==> src/rtl/neureka_tcdm_port_sync_if.sv <==
// Wide-port / TCDM-port bundle for neureka_tcdm_port_sync.
// The slave side splits one wide access into MP 32-bit memory accesses.
interface neureka_tcdm_port_sync_if #(
    parameter int unsigned MP = 4
);
    logic                  req_i;
    logic [31:0]           add_i;
    logic                  wen_i;
    logic [4*MP-1:0]       be_i;
    logic [32*MP-1:0]      data_i;
    logic                  gnt_o;
    logic                  r_valid_o;
    logic [32*MP-1:0]      r_data_o;
    logic [MP-1:0]         tcdm_req_o;
    logic [MP-1:0][31:0]   tcdm_add_o;
    logic [MP-1:0]         tcdm_wen_o;
    logic [MP-1:0][3:0]    tcdm_be_o;
    logic [MP-1:0][31:0]   tcdm_data_o;
    logic [MP-1:0]         tcdm_gnt_i;
    logic [MP-1:0]         tcdm_r_valid_i;
    logic [MP-1:0][31:0]   tcdm_r_data_i;

    modport slave (
        input  req_i, add_i, wen_i, be_i, data_i,
        output gnt_o, r_valid_o, r_data_o,
        output tcdm_req_o, tcdm_add_o, tcdm_wen_o, tcdm_be_o, tcdm_data_o,
        input  tcdm_gnt_i, tcdm_r_valid_i, tcdm_r_data_i
    );

    modport master (
        output req_i, add_i, wen_i, be_i, data_i,
        input  gnt_o, r_valid_o, r_data_o,
        input  tcdm_req_o, tcdm_add_o, tcdm_wen_o, tcdm_be_o, tcdm_data_o,
        output tcdm_gnt_i, tcdm_r_valid_i, tcdm_r_data_i
    );
endinterface

==> src/rtl/neureka_tcdm_port_sync.sv <==
// Splits a wide TCDM access over MP 32-bit ports and grants the wide side only once
// every port has been granted; read data of early ports is buffered until the last one.
module neureka_tcdm_port_sync #(
    parameter int unsigned MP       = 4,
    parameter int unsigned STALL_CW = 16
) (
    input  logic                      clk_i,
    input  logic                      rst_i,
    input  logic                      clear_i,
    neureka_tcdm_port_sync_if.slave   bus,
    output logic                      busy_o,
    output logic                      err_o,
    output logic [STALL_CW-1:0]       stall_cnt_o
);

    typedef enum logic [0:0] {StIdle, StPartial} state_e;

    state_e                state_q;
    logic [MP-1:0]         done_q;
    logic [MP-1:0]         port_gnt;
    logic [31:0]           add_q;
    logic                  wen_q;
    logic                  r_valid_q;
    logic [MP-1:0][31:0]   rbuf_q;
    logic                  err_q;
    logic [STALL_CW-1:0]   stall_q;
    logic                  gnt;
    logic                  abort;

    always_comb begin
        bus.tcdm_add_o  = '0;
        bus.tcdm_be_o   = '0;
        bus.tcdm_data_o = '0;
        bus.tcdm_wen_o  = '0;
        bus.r_data_o    = '0;
        for (int unsigned k = 0; k < MP; k++) begin
            bus.tcdm_add_o[k]        = bus.add_i + 32'(4 * k);
            bus.tcdm_be_o[k]         = bus.be_i[4*k +: 4];
            bus.tcdm_data_o[k]       = bus.data_i[32*k +: 32];
            bus.tcdm_wen_o[k]        = bus.wen_i;
            // Last-granted ports bypass the buffer so the wide read adds no latency.
            bus.r_data_o[32*k +: 32] = bus.tcdm_r_valid_i[k] ? bus.tcdm_r_data_i[k] : rbuf_q[k];
        end
    end

    assign bus.tcdm_req_o = {MP{bus.req_i}} & ~done_q;
    assign port_gnt       = bus.tcdm_req_o & bus.tcdm_gnt_i;
    assign gnt            = bus.req_i & (&(done_q | bus.tcdm_gnt_i));
    // Master must hold its request stable once any port has been granted.
    assign abort          = (state_q == StPartial) & ~gnt &
                            (~bus.req_i | (bus.add_i != add_q) | (bus.wen_i != wen_q));

    assign bus.gnt_o      = gnt;
    assign bus.r_valid_o  = r_valid_q;
    assign busy_o         = (state_q == StPartial) | r_valid_q;
    assign err_o          = err_q;
    assign stall_cnt_o    = stall_q;

    always_ff @(posedge clk_i or posedge rst_i) begin
        if (rst_i) begin
            state_q   <= StIdle;
            done_q    <= '0;
            add_q     <= '0;
            wen_q     <= 1'b0;
            r_valid_q <= 1'b0;
            rbuf_q    <= '0;
            err_q     <= 1'b0;
            stall_q   <= '0;
        end else if (clear_i) begin
            state_q   <= StIdle;
            done_q    <= '0;
            add_q     <= '0;
            wen_q     <= 1'b0;
            r_valid_q <= 1'b0;
            rbuf_q    <= '0;
            err_q     <= 1'b0;
            stall_q   <= '0;
        end else begin
            r_valid_q <= gnt;
            for (int unsigned k = 0; k < MP; k++) begin
                if (bus.tcdm_r_valid_i[k]) rbuf_q[k] <= bus.tcdm_r_data_i[k];
            end
            if (bus.req_i && !gnt && (stall_q != '1)) stall_q <= stall_q + STALL_CW'(1);
            if (abort) err_q <= 1'b1;
            unique case (state_q)
                StIdle: begin
                    if (!gnt && bus.req_i && (|port_gnt)) begin
                        state_q <= StPartial;
                        done_q  <= port_gnt;
                        add_q   <= bus.add_i;
                        wen_q   <= bus.wen_i;
                    end
                end
                StPartial: begin
                    if (gnt || abort) begin
                        state_q <= StIdle;
                        done_q  <= '0;
                    end else begin
                        done_q  <= done_q | port_gnt;
                    end
                end
                default: begin
                    state_q <= StIdle;
                    done_q  <= '0;
                end
            endcase
        end
    end

endmodule

==> src/flat_wrapper.sv <==
// flat-port wrapper written by rule: the top's interface ports become plain ports
module neureka_tcdm_port_sync_flat 
#(
    parameter int unsigned MP       = 4,
    parameter int unsigned STALL_CW = 16
)
  (clk_i, rst_i, clear_i, busy_o, err_o, stall_cnt_o, bus_req_i, bus_add_i, bus_wen_i, bus_be_i, bus_data_i, bus_gnt_o, bus_r_valid_o, bus_r_data_o, bus_tcdm_req_o, bus_tcdm_add_o, bus_tcdm_wen_o, bus_tcdm_be_o, bus_tcdm_data_o, bus_tcdm_gnt_i, bus_tcdm_r_valid_i, bus_tcdm_r_data_i);
  neureka_tcdm_port_sync_if #(.MP(MP)) bus_i ();
  input  logic clk_i;
  input  logic rst_i;
  input  logic clear_i;
  output logic busy_o;
  output logic err_o;
  output logic [STALL_CW-1:0] stall_cnt_o;
  input wire logic [$bits(bus_i.req_i)-1:0] bus_req_i;
  input wire logic [$bits(bus_i.add_i)-1:0] bus_add_i;
  input wire logic [$bits(bus_i.wen_i)-1:0] bus_wen_i;
  input wire logic [$bits(bus_i.be_i)-1:0] bus_be_i;
  input wire logic [$bits(bus_i.data_i)-1:0] bus_data_i;
  output wire logic [$bits(bus_i.gnt_o)-1:0] bus_gnt_o;
  output wire logic [$bits(bus_i.r_valid_o)-1:0] bus_r_valid_o;
  output wire logic [$bits(bus_i.r_data_o)-1:0] bus_r_data_o;
  output wire logic [$bits(bus_i.tcdm_req_o)-1:0] bus_tcdm_req_o;
  output wire logic [$bits(bus_i.tcdm_add_o)-1:0] bus_tcdm_add_o;
  output wire logic [$bits(bus_i.tcdm_wen_o)-1:0] bus_tcdm_wen_o;
  output wire logic [$bits(bus_i.tcdm_be_o)-1:0] bus_tcdm_be_o;
  output wire logic [$bits(bus_i.tcdm_data_o)-1:0] bus_tcdm_data_o;
  input wire logic [$bits(bus_i.tcdm_gnt_i)-1:0] bus_tcdm_gnt_i;
  input wire logic [$bits(bus_i.tcdm_r_valid_i)-1:0] bus_tcdm_r_valid_i;
  input wire logic [$bits(bus_i.tcdm_r_data_i)-1:0] bus_tcdm_r_data_i;
  assign bus_i.req_i = bus_req_i;
  assign bus_i.add_i = bus_add_i;
  assign bus_i.wen_i = bus_wen_i;
  assign bus_i.be_i = bus_be_i;
  assign bus_i.data_i = bus_data_i;
  assign bus_gnt_o = bus_i.gnt_o;
  assign bus_r_valid_o = bus_i.r_valid_o;
  assign bus_r_data_o = bus_i.r_data_o;
  assign bus_tcdm_req_o = bus_i.tcdm_req_o;
  assign bus_tcdm_add_o = bus_i.tcdm_add_o;
  assign bus_tcdm_wen_o = bus_i.tcdm_wen_o;
  assign bus_tcdm_be_o = bus_i.tcdm_be_o;
  assign bus_tcdm_data_o = bus_i.tcdm_data_o;
  assign bus_i.tcdm_gnt_i = bus_tcdm_gnt_i;
  assign bus_i.tcdm_r_valid_i = bus_tcdm_r_valid_i;
  assign bus_i.tcdm_r_data_i = bus_tcdm_r_data_i;
  neureka_tcdm_port_sync #(.MP(MP), .STALL_CW(STALL_CW)) u_core (.clk_i(clk_i), .rst_i(rst_i), .clear_i(clear_i), .bus(bus_i), .busy_o(busy_o), .err_o(err_o), .stall_cnt_o(stall_cnt_o));
endmodule
==> config.mk <==
export PLATFORM = ihp-sg13g2
export DESIGN_NAME = neureka_tcdm_port_sync_flat
export DESIGN_NICKNAME = d
export VERILOG_FILES = /design/src/rtl/neureka_tcdm_port_sync_if.sv /design/src/rtl/neureka_tcdm_port_sync.sv /design/src/flat_wrapper.sv
export SDC_FILE = /design/constraint.sdc
export NUM_CORES = 1
export LEC_CHECK = 0
export ABC_AREA = 1
export BUFFER_PORTS_ARGS = -buffer_cell sg13g2_buf_2
export CAP_MARGIN = 10
export CORE_MARGIN = 17
export CORE_UTILIZATION = 40
export CTS_CLUSTER_DIAMETER = 200
export CTS_CLUSTER_SIZE = 6
export DETAILED_ROUTE_END_ITERATION = 8
export GPL_ROUTABILITY_DRIVEN = 0
export MAX_ROUTING_LAYER = Metal4
export PLACE_DENSITY = 0.82
export RECOVER_POWER = 50
export SETUP_SLACK_MARGIN = 0.3
export SLEW_MARGIN = 10
export SYNTH_ARGS = -nofsm -noshare
export SYNTH_HDL_FRONTEND = slang
export SYNTH_SLANG_ARGS = --single-unit
export TNS_END_PERCENT = 20
==> constraint.sdc <==
create_clock -name clk_i -period 3.9 [get_ports clk_i]
set_input_delay 0.78 -clock clk_i [delete_from_list [all_inputs] [get_ports clk_i]]
set_output_delay 0.78 -clock clk_i [all_outputs]
set_load 0.02 [all_outputs]
==> metrics.yaml, run 1 <==
status: "finished, violations left"
violations: "fanout limit"
ys.warnings.count: 1
cts_max_path_buffers: 3
worstMarginPinSlew_ps: 473
clk_pin_slew_ps: 30
top_layer_used: "Metal4"
final_nets: 2193
power.clock.fraction: 0.352
post-route-drc-count: 0
worstSetupEndpoint: "bus_tcdm_add_o[58]"
yosys_register_bits: 184
diodes: 0
syn_area_per_cell_sq_um: 13.0
port_buffers: 456
wl_microns: 56000
max_slew_margin: 0.811
end_kind: "output port"
grt_pass1_wl_microns: 82000
fmax_mhz: 296
p_int_mw: 4.15
regToRegEndpoint: "u_core.stall_cnt_o[4]$_DFFE_PP0P_"
crit_start: "bus_add_i[3]"
combPwrFrac: 0.132
irDropWorstVdd_v: 0.00577
netlist_area_sq_mm: 0.0199
hp-class: "register to register"
cts_tree: "done"
fin_crit_ps: 3380
final.setup_skew_ps: 6.34
syn-num-nets: 1847
vias_per_cell: 5.97
critical_path_class: "input pin to output port"
rsz0062_at_grt: "false"
dieArea_sq_mm: 0.0660
cts.htree.levels: 5
hold_viol: 0
via_count: 11200
drt-metal2-wl_microns: 27300
yosysMostFrequentCell: "nor2_1"
grt_use_total: 0.147
cp_max_fo: 7
cts-root-buf: "buf_8"
initial_core_util: 0.408
ios: 745
clock-sinks: 184
power.switching_mw: 1.09
maxCapViolations: 0
synthTopCellsByCount: "nor2_1 (448), buf_1 (261), dfrbpq_1 (184)"
synth_top_area_frac: 0.454
syn_inst: 1530
metal3RoutedLength_microns: 26300
fin_total_pwr_mw: 5.25
yosysSeqAreaShare: 0.454
finalMaxSlewViolations: 0
place_area_sq_mm: 0.0228
antenna_found_initial: 0
postRouteAntennaNets: 0
synth_area_leaders: "dfrbpq_1 (45%), nor2_1 (16%), buf_1 (9.5%)"
cts_buffers: 49
postLayoutCellArea_sq_mm: 0.0243
grt_overflow_total: 0
firstDrtPassIters: 4
pwr-share-seq: 0.516
coreArea_sq_mm: 0.0487
wl_metal4_microns: 2400
synth_largest_area_cell: "dfrbpq_1"
switching_share: 0.208
syn_to_final_growth_pct: 22.2
setup_viol: 0
dp_hpwl_microns: 45700
r2r_cells: 13
clock_latency_ps: 360
p_leak_nw: 1670
wire_per_inst_microns: 29.8
drv_fanout: 1
drive_above_1_share: 0.270
die_h_microns: 257
fin_util: 0.498
setup_slack_ps: 519
drt_iter0_markers: 595
r2r_start: "u_core.stall_cnt_o[1]$_DFFE_PP0P_"
grt_max_degree: 17
fin_tns_setup_ps: 0
die_x_microns: 257
dp_slack_ps: 541
fillers: 2873
cp.required_ps: 3120
core.rowCount: 58
tap-cell-count: 0
r2r_slack_ps: 1620
fin_crit_sh: 0.867
power_per_cell_area_mw_per_mm2: 216
critPathLaunchType: "input pin"
grt_pass1_vias: 11300
synth_flop_cell: "dfrbpq_1"
cts_hold_buf: 0
ys_types: 29
worstPathArrival_ps: 2600
[through the flow]
stage | std cells | hold WS, ps
floorplan | 1530 | 284
detailed placement | 1825 | 292
finish | 1882 | 297
global route | 1882 | 323
CTS | 1882 | 302
global placement | 1825 | 289
[worst min-delay path by stage]
stage,start,to,slack [ps],cells after the start
floorplan,u_core.add_q[18]$_DFFE_PP0P_,u_core.add_q[18]$_DFFE_PP0P_,280,2
global placement,u_core.err_o$_DFFE_PP0P_,u_core.err_o$_DFFE_PP0P_,290,2
detailed placement,u_core.err_o$_DFFE_PP0P_,u_core.err_o$_DFFE_PP0P_,290,2
CTS,u_core.err_o$_DFFE_PP0P_,u_core.err_o$_DFFE_PP0P_,300,2
global route,u_core.err_o$_DFFE_PP0P_,u_core.err_o$_DFFE_PP0P_,320,2
finish,u_core.err_o$_DFFE_PP0P_,u_core.err_o$_DFFE_PP0P_,300,2
[layer usage]
layer,track usage,up-vias
Metal1,-,5482
Metal2,0.251,5344
Metal3,0.178,405
Metal4,0.00354,0
Metal5,-,-
[logic make-up after synthesis]
| family | synth area share |
|---|---|
| AOI/OAI and AO/OA | 0.0441 |
| xor gates and xnor gates | 0.0453 |
| buffers and inverters | 0.132 |
| DFF | 0.454 |
| and+or+nand+nor | 0.325 |
[critical path, stage by stage]
cell,delay (ps)
buf_2,100
nand2_1,90
inv_1,100
nand2_1,110
nor2_1,160
nand3_1,190
nor2_1,90
nand2_1,120
inv_1,80
nand2_1,120
nor4_2,160
nand2_1,90
xnor2_1,130
nand2_1,100
o21ai_1,60
buf_2,120
[sequential cells by signal, indices dropped and copies added (netlist names)]
register and cells:
u_core.state_q 1, u_core.rbuf_q 128, u_core.err_o 1, u_core.done_q 4, u_core.wen_q 1, u_core.add_q 32
u_core.stall_cnt_o 16, u_core.bus.r_valid_o 1
[area by class of cell]
class                      count  area (sq um)  area share
clock buffer                  49          1500      0.0620
multi-input combinational    971          8240       0.339
clock inverter                 8          43.5     0.00179
timing repair buffer         565          4900       0.202
sequential                   184          9010       0.371
inverter                     105           582      0.0240
[power by group through the flow]
stage | sequential [mW] | combinational, mW | clock, mW
finish | 2.71 | 0.695 | 1.85
global route | 2.71 | 0.754 | 1.95
CTS | 2.71 | 0.695 | 1.87
detailed placement | 2.73 | 0.688 | 0
global placement | 2.72 | 0.678 | 0
floorplan | 2.73 | 0.465 | 0
[timing repair]
| item | CTS | global route |
|---|---|---|
| setup endpoints to repair | 0 | 1 |
| resized for setup | 0 | 1 |
| setup buffers | 0 | 0 |
[placed cells by master, fill, tap and decap left out, drive strengths merged]
master  instances
and3            1
nand4          11
buf           614
dfrbpq        184
a21oi          22
and2            4
xor2            6
a22oi          14
and4            1
nand2         137
xnor2          56
nor2b           3
inv           113
nor3          159
a221oi          2
nand3          31
nor4            8
o21ai          54
nor2          453
nand2b          9
No activity file was read; power rests on OpenSTA's default activity.
==> run 2: changes to the inputs <==
--- a/config.mk
+++ b/config.mk
@@ -5,7 +5,6 @@
 export SDC_FILE = /design/constraint.sdc
 export NUM_CORES = 1
 export LEC_CHECK = 0
-export ABC_AREA = 1
 export BUFFER_PORTS_ARGS = -buffer_cell sg13g2_buf_2
 export CAP_MARGIN = 10
 export CORE_MARGIN = 17
@@ -15,7 +14,7 @@
 export DETAILED_ROUTE_END_ITERATION = 8
 export GPL_ROUTABILITY_DRIVEN = 0
 export MAX_ROUTING_LAYER = Metal4
-export PLACE_DENSITY = 0.82
+export PLACE_DENSITY = 0.83
 export RECOVER_POWER = 50
 export SETUP_SLACK_MARGIN = 0.3
 export SLEW_MARGIN = 10
==> metrics.yaml, run 2 <==
status: "finished, violations left"
violations: "fanout limit"
setup_viol: 0
cts_max_path_buffers: 3
fin_tns_setup_ps: 0
worstPathArrival_ps: 2410
clock_latency_ps: 370
hold_viol: 0
post-route-drc-count: 0
critical_path_class: "input pin to output port"
cp_max_fo: 8
syn-num-nets: 1491
clock-sinks: 184
layout_common_cells: "buf_2 (448), dfrbpq_1 (184), nor2b_1 (135)"
die_x_microns: 255
final.setup_skew_ps: 15.2
irDropWorstVdd_v: 0.00606
grt_use_total: 0.138
initial_core_util: 0.412
fmax_mhz: 313
r2r_cells: 9
dp.cells: 1460
vias_per_cell: 5.81
wire_per_inst_microns: 34.0
coreArea_sq_mm: 0.0475
diodes: 0
largest_reg_flops: 128
post_cts_resize_count: 0
tap-cell-count: 0
final_nets: 1828
syn_inst: 1174
netlist_area_sq_mm: 0.0195
drt_iter0_markers: 338
min_path_cells: 2
power_per_cell_area_mw_per_mm2: 221
cts_setup_buffers: 0
firstDrtPassIters: 4
synth_flop_cell: "dfrbpq_1"
grt_pass1_wl_microns: 74800
grt_max_degree: 17
worstMarginPinSlew_ps: 573
ios: 745
end_kind: "output port"
ys_types: 31
cts.htree.levels: 5
hp-class: "register to register"
antenna_found_initial: 0
r2r_start: "u_core.done_q[3]$_DFFE_PP0P_"
dp_hpwl_microns: 42700
synth_area_leaders: "dfrbpq_1 (46%), mux2_1 (12%), buf_1 (9.3%)"
dieArea_sq_mm: 0.0651
place_area_sq_mm: 0.0221
fin_crit_ps: 3190
critPathLaunchType: "input pin"
synth_top_area_frac: 0.461
yosys_register_bits: 184
syn_to_final_growth_pct: 20.7
cts_tree: "done"
yosysMostFrequentCell: "buf_1"
synthTopCellsByCount: "buf_1 (250), dfrbpq_1 (184), nor2b_1 (135)"
synth_largest_area_cell: "dfrbpq_1"
stdcell_count: 1517
ys.warnings.count: 1
r2r_slack_ps: 1890
postLayoutCellArea_sq_mm: 0.0236
cts-root-buf: "buf_8"
hp-start: "u_core.add_q[24]$_DFFE_PP0P_"
core.rowCount: 57
syn_area_per_cell_sq_um: 16.7
port_buffers: 456
fillers: 2732
clk_pin_slew_ps: 30
finalMaxSlewViolations: 0
regMostFlops: "u_core.rbuf_q"
via_count: 8820
die_h_microns: 255
wl_microns: 51500
max_slew_margin: 0.772
grt_pass1_vias: 9498
fin_crit_sh: 0.818
p_leak_nw: 1650
postRouteAntennaNets: 0
cp.required_ps: 3120
holdPathEnd: "u_core.add_q[24]$_DFFE_PP0P_"
yosysSeqAreaShare: 0.461
drive_above_1_share: 0.332
drv_fanout: 1
rsz0062_at_grt: "false"
final_common_cell: "buf_2"
cts_hold_buf: 0
cts_buffers: 49
maxCapViolations: 0
grt_overflow_total: 0
regToRegEndpoint: "u_core.add_q[3]$_DFFE_PP0P_"
run 2: cell types whose count changed after synthesis, sizes merged, moves of 5 or more:
| cell | delta |
|---|---|
| a21oi | +22 |
| a22oi | -14 |
| and4 | +5 |
| inv | -91 |
| mux2 | +129 |
| nand2 | -27 |
| nand3 | -6 |
| nor2 | -393 |
| nor2b | +132 |
| nor3 | -145 |
| nor4 | +6 |
| o21ai | -52 |
| xnor2 | +6 |
| xor2 | +60 |
run 2: final cells by class:
cell class                      count  area (sq um)  share of cell area
Clock buffer                       49          1500              0.0637
Clock inverter                      8          43.5             0.00185
Multi-Input combinational cell    703          8090               0.343
Inverter                           14          76.2             0.00323
Timing Repair Buffer              559          4870               0.206
Sequential cell                   184          9010               0.382
run 2: cell families (layout without fill, tap and decap cells):
group | Yosys count | after routing | synth area share
simple gates | 398 | 398 | 0.178
flops | 184 | 184 | 0.461
compound gates | 48 | 48 | 0.0227
xor+xnor | 128 | 128 | 0.0950
mux | 129 | 129 | 0.120
buf+inv | 287 | 630 | 0.124
run 2: metrics by stage:
| stage | power, mW | setup slack (ps) | hold WS (ps) | util |
|---|---|---|---|---|
| after detailed placement | 3.41 | 737 | 298 | 0.465 |
| final | 5.22 | 710 | 306 | 0.497 |
| after global placement | 3.40 | 823 | 293 | 0.465 |
| after CTS | 5.26 | 738 | 306 | 0.498 |
| after global routing | 5.39 | 585 | 319 | 0.497 |
| after floorplan | 3.23 | 1150 | 285 | - |
run 2: worst max-delay path by stage:
stage / from / to / cells past startpoint
2_1_floorplan: bus_add_i[6] / bus_tcdm_add_o[60] / 8
3_3_place_gp: bus_add_i[5] / bus_tcdm_add_o[60] / 8
3_5_place_dp: bus_add_i[5] / bus_tcdm_add_o[60] / 8
4_1_cts: bus_add_i[5] / bus_tcdm_add_o[60] / 8
5_1_grt: bus_add_i[5] / bus_tcdm_add_o[60] / 8
6_report: bus_add_i[5] / bus_tcdm_add_o[60] / 8
run 2: where the power goes:
part,switching (mW),internal (mW),total [mW]
Sequential,0.0285,2.67,2.70
Combinational,0.381,0.305,0.687
Clock,0.610,1.22,1.83
Total,1.02,4.20,5.22
run 2: metal layers:
metal	share of wire	wire length (microns)	global-route usage
Metal2	0.54	27600	0.246
Metal5	0	0	-
Metal3	0.45	22900	0.159
Metal4	0.020	1010	0.00405
run 2: worst max-delay path, cell delays in order:
cell and delay [ps]:
buf_2 110, nand4_1 310, nor4_2 390, nand2_2 230, nor3_2 200, nand4_1 160
xnor2_1 120, buf_2 110
==> run 3: changes to the inputs <==
--- a/config.mk
+++ b/config.mk
@@ -5,6 +5,7 @@
 export SDC_FILE = /design/constraint.sdc
 export NUM_CORES = 1
 export LEC_CHECK = 0
+export ABC_AREA = 1
 export BUFFER_PORTS_ARGS = -buffer_cell sg13g2_buf_2
 export CAP_MARGIN = 10
 export CORE_MARGIN = 17
@@ -14,7 +15,7 @@
 export DETAILED_ROUTE_END_ITERATION = 8
 export GPL_ROUTABILITY_DRIVEN = 0
 export MAX_ROUTING_LAYER = Metal4
-export PLACE_DENSITY = 0.83
+export PLACE_DENSITY = 0.82
 export RECOVER_POWER = 50
 export SETUP_SLACK_MARGIN = 0.3
 export SLEW_MARGIN = 10
==> constraint.sdc (replaced) <==
create_clock -name clk_i -period 2.7 [get_ports clk_i]
set_input_delay 0.54 -clock clk_i [delete_from_list [all_inputs] [get_ports clk_i]]
set_output_delay 0.54 -clock clk_i [all_outputs]
set_load 0.02 [all_outputs]
==> metrics.yaml, run 3 (synthesis results as in run 1) <==
grt_overflow_total: 0
cpPeakStageDelay_ps: 150
regMostFlops: "u_core.rbuf_q"
dieArea_sq_mm: 0.0660
clk_pin_slew_ps: 30
fillers: 2738
pwr-share-seq: 0.515
fin_crit_sh: 0.901
setup_viol: 0
grt_pass1_vias: 11500
cpMostUsedCell: "nor2_2"
violations: "fanout limit"
end_kind: "output port"
r2r_cells: 12
final_common_cell: "buf_2"
clock_latency_ps: 370
dp.cells: 1845
critical_path_class: "input pin to output port"
switching_share: 0.208
via_count: 11500
max_slew_margin: 0.874
drt_iter0_markers: 773
firstDrtPassIters: 4
largest_reg_flops: 128
stdcell_count: 1936
irDropWorstVdd_v: 0.00412
wl_metal4_microns: 3170
vias_per_cell: 5.92
initial_core_util: 0.408
p_leak_nw: 1650
syn_to_final_growth_pct: 26.1
status: "finished, violations left"
final_nets: 2247
cts.htree.levels: 5
crit_buf_inv: 4
crit_cells: 14
p_int_mw: 6.01
ios: 745
final.setup_skew_ps: 7.74
path_cells: "buf_2, inv_2, nor3_2, nand2_2, nor2_2, nand2b_2, nor2_2, inv_2, nor2_2, nand2_2, nor2_2, nand3_1, xnor2_1, buf_2"
power_per_cell_area_mw_per_mm2: 303
critPathLaunchType: "input pin"
cts_max_path_buffers: 3
maxCapViolations: 0
core.rowCount: 58
postRouteAntennaNets: 0
die_x_microns: 257
hold_viol: 0
min_path_cells: 2
fin_total_pwr_mw: 7.59
drive_above_1_share: 0.299
worstMarginPinSlew_ps: 315
power.clock.fraction: 0.349
grt_max_degree: 17
dp_hpwl_microns: 46200
metal3RoutedLength_microns: 26800
coreArea_sq_mm: 0.0487
power.switching_mw: 1.57
cp.required_ps: 2160
wire_per_inst_microns: 29.5
cts-root-buf: "buf_8"
layout_common_cells: "buf_2 (449), nor2_1 (436), dfrbpq_1 (184)"
drt-metal2-wl_microns: 27100
rsz0062_at_grt: "true"
tap-cell-count: 0
crit_path_top_delay_cell: "xnor2_1"
antenna_found_initial: 0
post-route-drc-count: 0
wl_microns: 57100
port_buffers: 456
combPwrFrac: 0.136
cts_buffers: 49
hp-class: "register to register"
clock-sinks: 184
worstPathArrival_ps: 1890
cts_tree: "done"
finalMaxSlewViolations: 0
cts_hold_buf: 0
die_h_microns: 257
grt_use_total: 0.148
fmax_mhz: 411
diodes: 0
critPathTopFamily: "simple AND/OR/NAND/NOR gates"
fin_crit_ps: 2430
cp_max_fo: 3
grt_pass1_wl_microns: 82200
drv_fanout: 1
[run 3: final timing paths]
| check | from | end | slack (ps) |
|---|---|---|---|
| max in group asynchronous | rst_i | u_core.add_q[27]$_DFFE_PP0P_ | 1420 |
| min | u_core.err_o$_DFFE_PP0P_ | u_core.err_o$_DFFE_PP0P_ | 290 |
| min in group asynchronous | rst_i | u_core.rbuf_q[26]$_DFF_PP0_ | 710 |
| max | bus_add_i[7] | bus_tcdm_add_o[127] | 270 |
| max reg2reg | u_core.stall_cnt_o[1]$_DFFE_PP0P_ | u_core.stall_cnt_o[9]$_DFFE_PP0P_ | 600 |
| min reg2reg | u_core.err_o$_DFFE_PP0P_ | u_core.err_o$_DFFE_PP0P_ | 290 |
[run 3: tightest hold or removal path: stages (launching register included)]
cell and delay, ps:
dfrbpq_1 180, a21oi_1 50, nor2_1 30
[run 3: layout make-up]
cell class,instances,area (sq um),area share
clock buffers,49,1500,0.0601
multi-input cells,971,8410,0.336
clock inverters,8,43.5,0.00174
flip-flops and latches,184,9010,0.360
repair buffers,619,5450,0.217
inverters,105,621,0.0248
[run 3: through the flow]
| stage | setup TNS, ps | instance area (sq um) | hold WS [ps] | utilization | setup WS, ps |
|---|---|---|---|---|---|
| after global placement | 0 | 22900 | 293 | 0.470 | 108 |
| final | 0 | 25000 | 291 | 0.514 | 269 |
| after global routing | 0 | 25000 | 321 | 0.514 | 217 |
| after CTS | 0 | 24700 | 295 | 0.507 | 285 |
| after floorplan | 0 | 19900 | 284 | - | 227 |
| after detailed placement | -57.3 | 22900 | 286 | 0.470 | -57.3 |
[run 3: repair_timing]
| action | in CTS | in global routing |
|---|---|---|
| gates resized for setup | 27 | 42 |
| endpoints found under the setup margin | 37 | 36 |
| pin swaps | 13 | 24 |
| setup buffers | 16 | 18 |
[run 3: power by group through the flow]
stage	clock [mW]	sequential (mW)	combinational (mW)
after floorplan	0	3.94	0.672
after global placement	0	3.93	0.984
after detailed placement	0	3.94	1.00
after CTS	2.68	3.91	1.01
after global routing	2.81	3.92	1.11
final	2.65	3.91	1.03
[run 3: per-layer routing]
layer | vias up | global-route usage | share of wire
Metal5 | - | - | 0
Metal1 | 5590 | - | -
Metal3 | 455 | 0.180 | 0.47
Metal4 | 0 | 0.00544 | 0.056
Metal2 | 5415 | 0.249 | 0.48
